<file path="src/rtl/bird_bus_pkg.sv">
// Shared bus definitions for the bird CPU memory subsystem: FSM state
// encoding and default RAM geometry used by bird and the I/O blocks.
package bird_bus_pkg;

  localparam int unsigned BIRD_ADDR_W = 12;
  localparam int unsigned BIRD_DATA_W = 16;

  localparam logic [1:0] ST_IDLE_ENC = 2'd0;
  localparam logic [1:0] ST_ADDR_ENC = 2'd1;
  localparam logic [1:0] ST_DATA_ENC = 2'd2;

  typedef enum logic [1:0] {
    ST_IDLE = ST_IDLE_ENC,
    ST_ADDR = ST_ADDR_ENC,
    ST_DATA = ST_DATA_ENC
  } bird_state_e;

endpackage

</file>
<file path="src/rtl/bird_rr_pick.sv">
// Two-way round-robin picker: among masked requests, a tie goes to the
// master that was not served last.
module bird_rr_pick (
  input  logic [1:0] req_i,
  input  logic       last_i,
  input  logic [1:0] mask_i,
  output logic       gnt_c_o,
  output logic       valid_c_o
);

  logic [1:0] elig;

  always_comb begin
    elig      = req_i & mask_i;
    valid_c_o = |elig;
    gnt_c_o   = 1'b0;
    case (elig)
      2'b10:   gnt_c_o = 1'b1;
      2'b11:   gnt_c_o = ~last_i;
      default: gnt_c_o = 1'b0;
    endcase
  end

endmodule

</file>
<file path="src/rtl/bird_mem_arbiter.sv">
// Two-master arbiter for the bird single-port RAM. One access per grant,
// sequenced IDLE -> ADDR -> DATA, with round-robin and bounded locking.
module bird_mem_arbiter
  import bird_bus_pkg::*;
#(
  parameter int unsigned ADDR_W   = BIRD_ADDR_W,
  parameter int unsigned DATA_W   = BIRD_DATA_W,
  parameter int unsigned MAX_LOCK = 4
) (
  input  logic              clk,
  input  logic              rst,
  input  logic              m0_req,
  input  logic              m0_lock,
  input  logic              m0_we,
  input  logic [ADDR_W-1:0] m0_addr,
  input  logic [DATA_W-1:0] m0_wdata,
  output logic              m0_ack,
  output logic [DATA_W-1:0] m0_rdata,
  input  logic              m1_req,
  input  logic              m1_lock,
  input  logic              m1_we,
  input  logic [ADDR_W-1:0] m1_addr,
  input  logic [DATA_W-1:0] m1_wdata,
  output logic              m1_ack,
  output logic [DATA_W-1:0] m1_rdata,
  output logic [ADDR_W-1:0] mem_addr,
  output logic [DATA_W-1:0] mem_wdata,
  output logic              mem_we,
  input  logic [DATA_W-1:0] mem_rdata,
  output logic              owner
);

  localparam int unsigned CNT_W = (MAX_LOCK > 1) ? $clog2(MAX_LOCK) : 1;

  bird_state_e       state_q, state_d;
  logic              owner_q, owner_d;
  logic              last_q, last_d;
  logic              locked_q, locked_d;
  logic [CNT_W-1:0]  lock_cnt_q, lock_cnt_d;
  logic              we_cap_q, we_cap_d;
  logic [ADDR_W-1:0] mem_addr_q, mem_addr_d;
  logic [DATA_W-1:0] mem_wdata_q, mem_wdata_d;
  logic              mem_we_q, mem_we_d;
  logic              ack_q, ack_d;

  logic       owner_req;
  logic       owner_lock;
  logic [1:0] mask;
  logic       pick_gnt;
  logic       pick_valid;

  // While locked only the owner may win; a locked owner that stops
  // requesting releases the lock and normal arbitration applies.
  always_comb begin
    owner_req  = owner_q ? m1_req  : m0_req;
    owner_lock = owner_q ? m1_lock : m0_lock;
    mask       = 2'b11;
    if (locked_q && owner_req) begin
      mask = owner_q ? 2'b10 : 2'b01;
    end
  end

  bird_rr_pick u_pick (
    .req_i     ({m1_req, m0_req}),
    .last_i    (last_q),
    .mask_i    (mask),
    .gnt_c_o   (pick_gnt),
    .valid_c_o (pick_valid)
  );

  always_comb begin
    state_d     = state_q;
    owner_d     = owner_q;
    last_d      = last_q;
    locked_d    = locked_q;
    lock_cnt_d  = lock_cnt_q;
    we_cap_d    = we_cap_q;
    mem_addr_d  = mem_addr_q;
    mem_wdata_d = mem_wdata_q;
    mem_we_d    = 1'b0;
    ack_d       = 1'b0;

    case (state_q)
      ST_IDLE: begin
        if (locked_q && !owner_req) begin
          locked_d   = 1'b0;
          lock_cnt_d = '0;
        end
        if (pick_valid) begin
          owner_d     = pick_gnt;
          last_d      = pick_gnt;
          we_cap_d    = pick_gnt ? m1_we    : m0_we;
          mem_addr_d  = pick_gnt ? m1_addr  : m0_addr;
          mem_wdata_d = pick_gnt ? m1_wdata : m0_wdata;
          mem_we_d    = pick_gnt ? m1_we    : m0_we;
          state_d     = ST_ADDR;
        end
      end
      ST_ADDR: begin
        ack_d   = 1'b1;
        state_d = ST_DATA;
      end
      ST_DATA: begin
        if (owner_lock && (lock_cnt_q < CNT_W'(MAX_LOCK - 1))) begin
          locked_d   = 1'b1;
          lock_cnt_d = lock_cnt_q + CNT_W'(1);
        end else begin
          locked_d   = 1'b0;
          lock_cnt_d = '0;
        end
        state_d = ST_IDLE;
      end
      default: state_d = ST_IDLE;
    endcase
  end

  always_ff @(posedge clk) begin
    if (rst) begin
      state_q     <= ST_IDLE;
      owner_q     <= 1'b0;
      last_q      <= 1'b1;
      locked_q    <= 1'b0;
      lock_cnt_q  <= '0;
      we_cap_q    <= 1'b0;
      mem_addr_q  <= '0;
      mem_wdata_q <= '0;
      mem_we_q    <= 1'b0;
      ack_q       <= 1'b0;
    end else begin
      state_q     <= state_d;
      owner_q     <= owner_d;
      last_q      <= last_d;
      locked_q    <= locked_d;
      lock_cnt_q  <= lock_cnt_d;
      we_cap_q    <= we_cap_d;
      mem_addr_q  <= mem_addr_d;
      mem_wdata_q <= mem_wdata_d;
      mem_we_q    <= mem_we_d;
      ack_q       <= ack_d;
    end
  end

  // Read data passes straight from the RAM during the owner's ack cycle.
  assign m0_ack    = ack_q & ~owner_q;
  assign m1_ack    = ack_q &  owner_q;
  assign m0_rdata  = (m0_ack && !we_cap_q) ? mem_rdata : '0;
  assign m1_rdata  = (m1_ack && !we_cap_q) ? mem_rdata : '0;
  assign mem_addr  = mem_addr_q;
  assign mem_wdata = mem_wdata_q;
  assign mem_we    = mem_we_q;
  assign owner     = owner_q;

endmodule
</file>
<file path="config.mk">
export PLATFORM = ihp-sg13g2
export DESIGN_NAME = bird_mem_arbiter
export DESIGN_NICKNAME = d
export VERILOG_FILES = /design/src/rtl/bird_bus_pkg.sv /design/src/rtl/bird_rr_pick.sv /design/src/rtl/bird_mem_arbiter.sv
export SDC_FILE = /design/constraint.sdc
export NUM_CORES = 1
export LEC_CHECK = 0
export BUFFER_PORTS_ARGS = -buffer_cell sg13g2_buf_2
export CAP_MARGIN = 10
export CORE_AREA = 22 22 113 116
export CTS_BUF_LIST = sg13g2_buf_8
export CTS_CLUSTER_SIZE = 5
export DETAILED_ROUTE_END_ITERATION = 6
export DIE_AREA = 0 0 135 138
export PLACE_DENSITY = 0.95
export SLEW_MARGIN = 30
export SYNTH_ARGS = -nofsm -noshare
export SYNTH_HDL_FRONTEND = slang
export SYNTH_HIERARCHICAL = 1
export SYNTH_SLANG_ARGS = --single-unit
</file>
<file path="constraint.sdc">
create_clock -name clk -period 2.5 [get_ports clk]
set_input_delay 0.375 -clock clk [delete_from_list [all_inputs] [get_ports clk]]
set_output_delay 0.375 -clock clk [all_outputs]
set_load 0.05 [all_outputs]
</file>
# == After elaboration in Yosys (flattened, before gate mapping) ==
# Index checks and enable logic that the tools add are counted.
# word_totals
mem_count,0
in_bits,80
ff_bits,38
mem_bits_ro,0
latch_bits,0
ram_bits,0
# classes
n_bitwise,7
div_mod_pow,0
add_sub_neg,1
n_reduce_logical,13
mux,19
eq_ne,6
shift,0
n_lt_le_gt_ge,1
mul,0
# op_table
operator,count
16-bit two-way mux,3
12-bit two-way mux,1
2-bit two-way mux,5
2-bit one-hot mux with 2 select lines,2
2-bit == test (second input constant),3
1-bit two-way mux,6
1-bit logical AND,5
2-bit != test (second input constant),2
1-bit NOT,4
1-bit one-hot mux with 2 select lines,2
2-bit AND reduction,2
3-bit OR reduction,1
2-bit by 1-bit adder with 2-bit output (second input constant),1
1-bit bitwise AND,2
2-bit bitwise AND,1
2-bit by 1-bit == test with 1-bit output (second input constant),1
1-bit logical NOT,2
2-bit logical NOT,1
2-bit < comparator (second input constant),1
2-bit nonzero test,1
2-bit OR reduction,1

# == Longest topological paths before layout ==
# Gate-level depths: netlist of run 1.
# depth
depth_word,7
mapped_depth,11

# == Cells and area by module ==
# The synthesis of run 1 kept the hierarchy.
# by_module_without_submodules
mod,cells_each,instances,area_each_um2,seq_area_each_um2
bird_mem_arbiter,239,1,3960.8,1861.6
bird_rr_pick,4,1,38.1,0.0

# == Worst setup path before layout of run 1 ==
# OpenSTA, ideal clock, no wires.
# synth_timing
path_kind,register -> output
start,register owner_q (netlist: owner)
end,output port m1_rdata[0]
n_path_buf,3
arrival_ns,0.989
stages_incl_launch_ff,6
setup_slack_ns,1.136
cell_sequence,dfrbpq_1 buf_16 and2_1 buf_2 buf_2 and2_1
# synth_between
elab_chain_len,3
# synth_rtl
item,line_no,source
from (decl),bird_mem_arbiter.sv:36,"logic owner_q, owner_d;"
from (signal assigned),bird_mem_arbiter.sv:131,owner_q <= owner_d;
1-bit bitwise AND,bird_mem_arbiter.sv:145,assign m1_ack = ack_q & owner_q;
1-bit logical AND,bird_mem_arbiter.sv:147,assign m1_rdata = (m1_ack && !we_cap_q) ? mem_rdata : '0;
16-bit two-way mux,bird_mem_arbiter.sv:147,
to (decl),bird_mem_arbiter.sv:25,"output logic [DATA_W-1:0] m1_rdata,"
# Every way passes these cells.

# == Worst setup path after layout of run 1 ==
# layout_timing
start,register owner_q (netlist: owner)
end,output port m1_rdata[2]
# Same word-level chain as after synthesis.

==> flow_summary.yaml, run 1 <==
placed_design:
  dp.final_hpwl_um: 9540
  portBuffers: 143
  pre_cts_ws_ns: 0.685
  gp_congestion: 0.604
yosys:
  syn_area_sq_mm: 0.00400
  ys_seq_area_frac: 0.466
  ys_ff_latch: 38
  syn-instance-count: 243
  synth_warnings: 4
  synth_area_leaders: "dfrbpq_1 47%, mux2_1 14%, nor2_1 10%, and2_1 7.9%, nor3_1 7.0%"
  yosys.cell_types.count: 26
  avgSynthCellArea_sq_um: 16.5
  synth_top_area_cell: "dfrbpq_1"
  synth_top_area_share: 0.466
setup_path:
  slowest_delay_ns: 0.20
  reg2reg_to: "mem_addr[7]$_SDFFE_PP0P_"
  crit_required_ns: 2.12
  r2r_slack_ns: 0.92
  r2r_cells: 8
  reg2reg_from: "locked_q$_SDFFE_PP0P_"
  cp_max_fo: 8
  cpMostUsedCell: "buf_1"
  critPathCaptureType: "output port"
  path_cells: "buf_1, and2_1, buf_1, buf_1, and2_1, buf_2"
  cp_data_arrival_time_ns: 1.27
  slowest_stage: "dfrbpq_1"
  start_kind: "flop"
  worstSetupPathType: "reg -> out"
global_route:
  grt_overflow: 0
  grtUsageTotal: 0.0790
  grt_pass1_wl_um: 15700
  antenna_found_initial: 0
  grt_pass1_vias: 2196
  grt_max_degree: 9
sta:
  min_period_ns: 1.65
  finalHoldViolCount: 0
  setup_violations: 0
  drv_fanout: 0
  fmax_ghz: 0.607
  tightest_slew_ns: 0.223
  max-slew-margin-rel: 0.911
  final.setup.tns_ns: 0
  min_period_over_period: 0.659
  fin_ws_ns: 0.852
  fin_skew_ns: 0.00214
  drv_slew: 0
  rsz0062_at_grt: "no"
floorplan:
  dieArea_sq_mm: 0.0186
  die_h_um: 138
  boundaryPins: 144
  n_tap_cell: 0
  die_x_um: 135
  rows: 24
  initial_core_util: 0.486
  core_sq_mm: 0.00823
clocking:
  cts_setup_buffers: 0
  clkLatencyLatePin_ns: 0.17
  ctsResizeCount: 0
  cts_tree: "built"
  cts_made_buffers: 9
  clock_sinks: 38
  root_buffer: "buf_8"
  postCtsHoldBufs: 0
  cts.clk_slew.worst_paths_ns: 0.03
  htree_num_levels: 3
  clockBufferDepth: 2
final_layout:
  drive_gt1_frac: 0.356
  syn2layout_area_growth_pct: 42.4
  postLayoutCoreUtil: 0.692
  diodes: 0
  mostFrequentLayoutCell: "buf_2"
  layout_common_cells: "143 x buf_2, 57 x nor2_1, 38 x dfrbpq_1, 38 x tiehi, 35 x and2_1"
  nets: 518
drt:
  routed-wl-metal3_um: 5050
  routed_wl_um: 10900
  num_vias: 2190
  wl_metal4_um: 188
  via_per_inst: 5.00
  wl_per_cell_um: 25.0
  antenna_left: 0
  drt_first_pass_iters: 4
  drc: 0
  wl_metal2_um: 5690
  drt-initial-drc-count: 116
worst_hold_path:
  hp-class: "reg -> reg"
  min_from: "mem_addr[3]$_SDFFE_PP0P_"
  hold_depth: 2
  holdPathEnd: "mem_addr[3]$_SDFFE_PP0P_"
outcome:
  status: "completed"
power:
  cellLeakagePower_nw: 198
  power.density_mw_per_mm2: 300
  finalPower_mw: 1.71
  ir_worst_vdd_uv: 2270
job:
  drv_cap: 0
==> registers in the layout, summed over array words and instances, names as in the netlist <==
signal and flops:
lock_cnt_q 2, mem_addr 12, owner 1, locked_q 1, mem_wdata 16, mem_we 1, ack_q 1, we_cap_q 1
last_q 1, state_q 2
==> worst max-delay path, delay by kind of cell, from the launching register on <==
kind | cells | cell delay (ns)
AND/OR/NAND/NOR | 2 | 0.25
flip-flops | 1 | 0.20
buffers and inverters | 4 | 0.66
==> worst max-delay path by stage <==
stage / start / to / slack [ns] / cells past startpoint
floorplan: owner$_SDFFE_PP0P_ / m1_rdata[0] / 1.14 / 5
global placement: m1_req / mem_addr[3]$_SDFFE_PP0P_ / 0.77 / 9
detailed placement: m1_req / mem_addr[7]$_SDFFE_PP0P_ / 0.69 / 9
CTS: owner$_SDFFE_PP0P_ / m1_rdata[4] / 0.86 / 6
global route: m1_req / mem_addr[7]$_SDFFE_PP0P_ / 0.77 / 9
finish: owner$_SDFFE_PP0P_ / m1_rdata[2] / 0.85 / 6
==> cell usage after synthesis (all sizes together) <==
cell type  number
nand4           1
tiehi           1
nand3           3
mux2           30
nor3           31
a21oi           5
nand2           4
a221oi          1
dfrbpq         38
inv             3
and2           35
nand2b          4
a21o            3
nor2b           5
or2             1
a22oi           1
and3            1
buf            18
nor2           58
==> final cells by class <==
class | instances | area [sq um]
Sequential cell | 38 | 1860
Clock buffer | 9 | 212
Clock inverter | 2 | 10.9
Timing Repair Buffer | 165 | 1460
Tie cell | 38 | 276
Fill cell | 398 | 2540
Multi-Input combinational cell | 183 | 1860
Inverter | 3 | 16.3
==> per-stage QoR <==
step / hold WS [ns] / std cells / instance area [sq um]
after floorplan: 0.274 / 280 / 4270
after global placement: 0.301 / 427 / 5470
after detailed placement: 0.307 / 427 / 5470
after CTS: 0.314 / 438 / 5690
after global routing: 0.330 / 438 / 5690
final: 0.310 / 438 / 5690
==> report_power, final <==
part	total (mW)	internal, mW	switching (mW)
clock network	0.422	0.266	0.156
logic	0.367	0.140	0.227
registers	0.920	0.899	0.0213
==> layer usage <==
metal / up-vias / share of wire / global-route usage
Metal4: 0 / 0.017 / 0
Metal3: 40 / 0.46 / 0.125
Metal1: 1179 / - / -
Metal5: - / 0 / 0
Metal2: 971 / 0.52 / 0.199
==> logic make-up (layout without fill, tap and decap cells) <==
logic type | count (synthesis) | after routing | share of synthesized area
flops | 38 | 38 | 0.466
buf+inv | 21 | 179 | 0.0676
other cells | 1 | 38 | 0.00181
mux | 30 | 30 | 0.136
simple gates | 143 | 143 | 0.302
compound gates | 10 | 10 | 0.0272
(Power assumes the default switching activity.)
==> run 2: changes to the inputs <==
--- a/config.mk
+++ b/config.mk
@@ -7,12 +7,12 @@
 export LEC_CHECK = 0
 export BUFFER_PORTS_ARGS = -buffer_cell sg13g2_buf_2
 export CAP_MARGIN = 10
-export CORE_AREA = 22 22 113 116
+export CORE_AREA = 22 22 116 119
 export CTS_BUF_LIST = sg13g2_buf_8
 export CTS_CLUSTER_SIZE = 5
 export DETAILED_ROUTE_END_ITERATION = 6
-export DIE_AREA = 0 0 135 138
-export PLACE_DENSITY = 0.95
+export DIE_AREA = 0 0 138 141
+export PLACE_DENSITY = 0.92
 export SLEW_MARGIN = 30
 export SYNTH_ARGS = -nofsm -noshare
 export SYNTH_HDL_FRONTEND = slang
==> constraint.sdc (replaced) <==
create_clock -name clk -period 1.6 [get_ports clk]
set_input_delay 0.24 -clock clk [delete_from_list [all_inputs] [get_ports clk]]
set_output_delay 0.24 -clock clk [all_outputs]
set_load 0.05 [all_outputs]
==> run 2 against run 1 <==
Compared with the run above: clock skew barely moved; flip-flop and latch count unchanged; via count fell by 0.96%; global-route usage fell by 0.48 points; cell count grew 1.1%.
==> flow_summary.yaml, run 2 (synthesized netlist as in run 1, its figures left out) <==
outcome:
  status: "completed"
power:
  power.density_mw_per_mm2: 465
  cellLeakagePower_nw: 229
  ir_worst_vdd_uv: 4290
job:
  drv_cap: 0
drt:
  drc: 0
  highest_layer: "Metal4"
  wl_per_cell_um: 24.1
  via_per_inst: 4.90
  num_vias: 2169
  wl_metal4_um: 189
  routed-wl-metal3_um: 4820
  wl_metal2_um: 5650
  drt_first_pass_iters: 4
  antenna_left: 0
  routed_wl_um: 10700
  drt-initial-drc-count: 69
sta:
  drv_fanout: 0
  final.setup.tns_ns: 0
  finalHoldViolCount: 0
  fin_skew_ns: 0.00257
  max-slew-margin-rel: 0.916
  min_period_over_period: 0.860
  drv_slew: 0
  min_period_ns: 1.38
  rsz0062_at_grt: "no"
  setup_violations: 0
  fmax_ghz: 0.727
  tightest_slew_ns: 0.211
placed_design:
  portBuffers: 143
  dpl.cell_count: 432
  dp.final_hpwl_um: 9310
  gp_congestion: 0.639
setup_path:
  critPathLaunch: "owner$_SDFFE_PP0P_"
  critPathCaptureType: "output port"
  reg2reg_from: "owner$_SDFFE_PP0P_"
  cp_max_fo: 8
  reg2reg_to: "mem_wdata[14]$_SDFFE_PP0P_"
  worstSetupPathType: "reg -> out"
  slowest_delay_ns: 0.24
  endpoint: "m1_rdata[10]"
  r2r_slack_ns: 0.24
  start_kind: "flop"
  slowest_stage: "dfrbpq_1"
  r2r_cells: 7
  crit_required_ns: 1.36
  cp_data_arrival_time_ns: 1.14
  path_cells: "buf_1, and2_1, buf_1, and2_1, buf_2"
floorplan:
  boundaryPins: 144
  die_x_um: 138
  die_h_um: 141
  initial_core_util: 0.452
  n_tap_cell: 0
  rows: 25
  core_sq_mm: 0.00885
  dieArea_sq_mm: 0.0195
final_layout:
  largest_reg_flops: 16
  nets: 523
  mostFrequentLayoutCell: "buf_2"
  drive_gt1_frac: 0.363
  instances_no_fill: 443
  syn2layout_area_growth_pct: 43.9
  diodes: 0
  layout_common_cells: "147 x buf_2, 57 x nor2_1, 38 x dfrbpq_1, 38 x tiehi, 35 x and2_1"
global_route:
  grt_max_degree: 9
  grtUsageTotal: 0.0743
  grt_pass1_vias: 2147
  antenna_found_initial: 0
  grt_pass1_wl_um: 15500
  grt_overflow: 0
clocking:
  cts_made_buffers: 9
  root_buffer: "buf_8"
  cts.clk_slew.worst_paths_ns: 0.03
  ctsResizeCount: 0
  cts_tree: "built"
  clock_sinks: 38
  clkLatencyLatePin_ns: 0.17
  postCtsHoldBufs: 0
  cts_setup_buffers: 0
  htree_num_levels: 3
  clockBufferDepth: 2
worst_hold_path:
  hp-class: "in -> reg"
==> run 2: worst min path at each step <==
stage	to	depth (start not counted)	start	slack [ns]
finish	ack_q$_SDFF_PP0_	2	rst	0.24
global route	ack_q$_SDFF_PP0_	2	rst	0.25
CTS	ack_q$_SDFF_PP0_	2	rst	0.24
detailed placement	we_cap_q$_SDFFE_PP0P_	2	we_cap_q$_SDFFE_PP0P_	0.29
global placement	we_cap_q$_SDFFE_PP0P_	2	we_cap_q$_SDFFE_PP0P_	0.29
floorplan	we_cap_q$_SDFFE_PP0P_	2	we_cap_q$_SDFFE_PP0P_	0.27
==> run 2: layer usage <==
metal | track usage | vias to the layer above
Metal2 | 0.188 | 934
Metal3 | 0.118 | 42
Metal5 | 0 | -
Metal4 | 0.000735 | 0
Metal1 | - | 1193
==> run 2: final cells by class <==
type | count | area (sq um)
fillers | 470 | 3090
flip-flops and latches | 38 | 1860
multi-input cells | 183 | 1860
repair buffers | 170 | 1520
tie cells | 38 | 276
clock buffers | 9 | 212
inverters | 3 | 16.3
clock inverters | 2 | 10.9
==> run 2: through the flow <==
stage | util | hold WS [ns] | total power, mW | setup WS, ns | cell area, sq um
6_report | 0.650 | 0.243 | 2.68 | 0.224 | 5750
4_1_cts | 0.650 | 0.239 | 2.69 | 0.197 | 5750
3_5_place_dp | 0.625 | 0.290 | 2.03 | 0.190 | 5530
2_1_floorplan | - | 0.274 | 1.84 | 0.243 | 4270
5_1_grt | 0.650 | 0.248 | 2.77 | 0.124 | 5750
3_3_place_gp | 0.625 | 0.289 | 2.02 | 0.248 | 5530
==> run 2: power breakdown <==
group	internal, mW	switching, mW	total [mW]
Combinational	0.229	0.355	0.584
Sequential	1.40	0.0317	1.44
Clock	0.416	0.241	0.657
==> run 2: worst max-delay path: cells and delay by family, from the launching register on <==
family,cells,cell delay [ns]
buffers and inverters,3,0.47
AND/OR/NAND/NOR,2,0.25
flip-flops,1,0.24
==> run 3: changes to the inputs <==
--- a/config.mk
+++ b/config.mk
@@ -6,7 +6,7 @@
 export NUM_CORES = 1
 export LEC_CHECK = 0
 export BUFFER_PORTS_ARGS = -buffer_cell sg13g2_buf_2
-export CAP_MARGIN = 10
+export CAP_MARGIN = 25
 export CORE_AREA = 22 22 116 119
 export CTS_BUF_LIST = sg13g2_buf_8
 export CTS_CLUSTER_SIZE = 5
==> constraint.sdc (replaced) <==
create_clock -name clk -period 1.6 [get_ports clk]
set_input_delay 0.32 -clock clk [delete_from_list [all_inputs] [get_ports clk]]
set_output_delay 0.32 -clock clk [all_outputs]
set_load 0.05 [all_outputs]
==> run 3 against run 2 <==
Compared with the run above: count of clock-buffer cells in the layout is the same; setup slack lost 0.072 ns; sequential power is essentially flat; worst hold slack gained 0.051 ns; combinational power grew 1%; sequential share of layout area is essentially flat; first-iteration DRC count grew 83%; power grew 0.29%; non-clock buffer count shrank 2; clock power is essentially flat; cell count shrank 0.45%; wire length grew 3.8%; largest cell class unchanged.
==> flow_summary.yaml, run 3 (synthesized netlist as in run 1, its figures left out) <==
outcome:
  status: "completed"
placed_design:
  pre_cts_ws_ns: 0.158
  dp.final_hpwl_um: 9660
  portBuffers: 143
  gp_congestion: 0.630
setup_path:
  path_cells: "buf_1, and2_1, buf_1, and2_1, buf_2"
  cp_top_family: "buffers and inverters"
  slowest_stage: "dfrbpq_1"
  start_kind: "flop"
  critPathCaptureType: "output port"
  cp_data_arrival_time_ns: 1.13
  slowest_delay_ns: 0.24
  crit_required_ns: 1.28
  worstSetupPathType: "reg -> out"
  cp_max_fo: 8
  path_buf_inv: 3
global_route:
  antenna_found_initial: 0
  grtUsageTotal: 0.0780
  grt_pass1_wl_um: 16200
  grt_pass1_vias: 2293
  grt_overflow: 0
  grt_max_degree: 9
final_layout:
  syn2layout_area_growth_pct: 44.1
  regArea_sq_mm: 0.00186
  drive_gt1_frac: 0.367
  diodes: 0
  nets: 521
  largest_reg_flops: 16
  layout_common_cells: "146 x buf_2, 57 x nor2_1, 38 x dfrbpq_1, 38 x tiehi, 35 x and2_1"
  fillers: 481
  mostFrequentLayoutCell: "buf_2"
  multi_input_area_sq_mm: 0.00186
drt:
  wl_metal2_um: 6180
  drt-initial-drc-count: 126
  drt_first_pass_iters: 4
  routed-wl-metal3_um: 4740
  antenna_left: 0
  via_per_inst: 4.96
  num_vias: 2189
  wl_per_cell_um: 25.1
  drc: 0
  wl_metal4_um: 148
  routed_wl_um: 11100
floorplan:
  boundaryPins: 144
  rows: 25
  core_sq_mm: 0.00885
  die_h_um: 141
  initial_core_util: 0.452
  dieArea_sq_mm: 0.0195
  n_tap_cell: 0
  die_x_um: 138
clocking:
  clock_sinks: 38
  cts_tree: "built"
  cts.clk_slew.worst_paths_ns: 0.03
  root_buffer: "buf_8"
  clkLatencyLatePin_ns: 0.17
  htree_num_levels: 3
  ctsResizeCount: 0
  clockBufferDepth: 2
  postCtsHoldBufs: 0
  cts_setup_buffers: 0
  cts_made_buffers: 9
sta:
  tightest_slew_ns: 0.207
  final.setup.tns_ns: 0
  setup_violations: 0
  drv_slew: 0
  rsz0062_at_grt: "no"
  fin_skew_ns: 0.00271
  max-slew-margin-rel: 0.917
  fin_ws_ns: 0.153
  min_period_ns: 1.45
  drv_fanout: 0
  min_period_over_period: 0.904
  fmax_ghz: 0.691
  finalHoldViolCount: 0
worst_hold_path:
  hp-class: "reg -> reg"
job:
  drv_cap: 0
power:
  cellLeakagePower_nw: 228
  power.density_mw_per_mm2: 466
  ir_worst_vdd_uv: 4980
## run 3: changes by cell type in the layout (fill, tap and decap cells not counted)
cell	change
buf_1	-3
buf_8	+1
buf_4	+1
buf_2	-1
## run 3: final timing paths
| kind | from | endpoint | slack [ns] | depth (start not counted) |
|---|---|---|---|---|
| max reg2reg | owner$_SDFFE_PP0P_ | mem_addr[5]$_SDFFE_PP0P_ | 0.32 | 8 |
| min | we_cap_q$_SDFFE_PP0P_ | we_cap_q$_SDFFE_PP0P_ | 0.29 | 2 |
| min reg2reg | we_cap_q$_SDFFE_PP0P_ | we_cap_q$_SDFFE_PP0P_ | 0.29 | 2 |
| max | owner$_SDFFE_PP0P_ | m1_rdata[4] | 0.15 | 5 |
## run 3: layer usage
layer / GRT usage / part of all wire
Metal2: 0.209 / 0.56
Metal3: 0.116 / 0.43
Metal4: 0 / 0.013
Metal5: 0 / 0
## run 3: layout make-up
class,count,share of cell area
sequential,38,0.323
multi-input combinational,183,0.323
timing repair buffer,168,0.265
tie,38,0.0479
clock buffer,9,0.0369
inverter,3,0.00283
clock inverter,2,0.00189
## run 3: worst min-delay path: cells and delay by family (launching register included)
family	cells	cell delay (ns)
flops	1	0.17
simple gates	2	0.09
## run 3: metrics by stage
step                      utilization  instance area [sq um]  std cells  hold slack [ns]  total power [mW]
after CTS                       0.651                   5760        441            0.295              2.70
after detailed placement        0.626                   5540        430            0.287              2.04
after global placement          0.626                   5540        430            0.285              2.02
after floorplan                     -                   4270        280            0.274              1.84
final                           0.651                   5760        441            0.294              2.68
after global routing            0.651                   5760        441            0.310              2.78
## run 3: report_power, final
part,internal (mW),total [mW],switching (mW)
logic,0.231,0.590,0.359
registers,1.40,1.44,0.0343
clock network,0.416,0.655,0.239
total,2.05,2.68,0.632
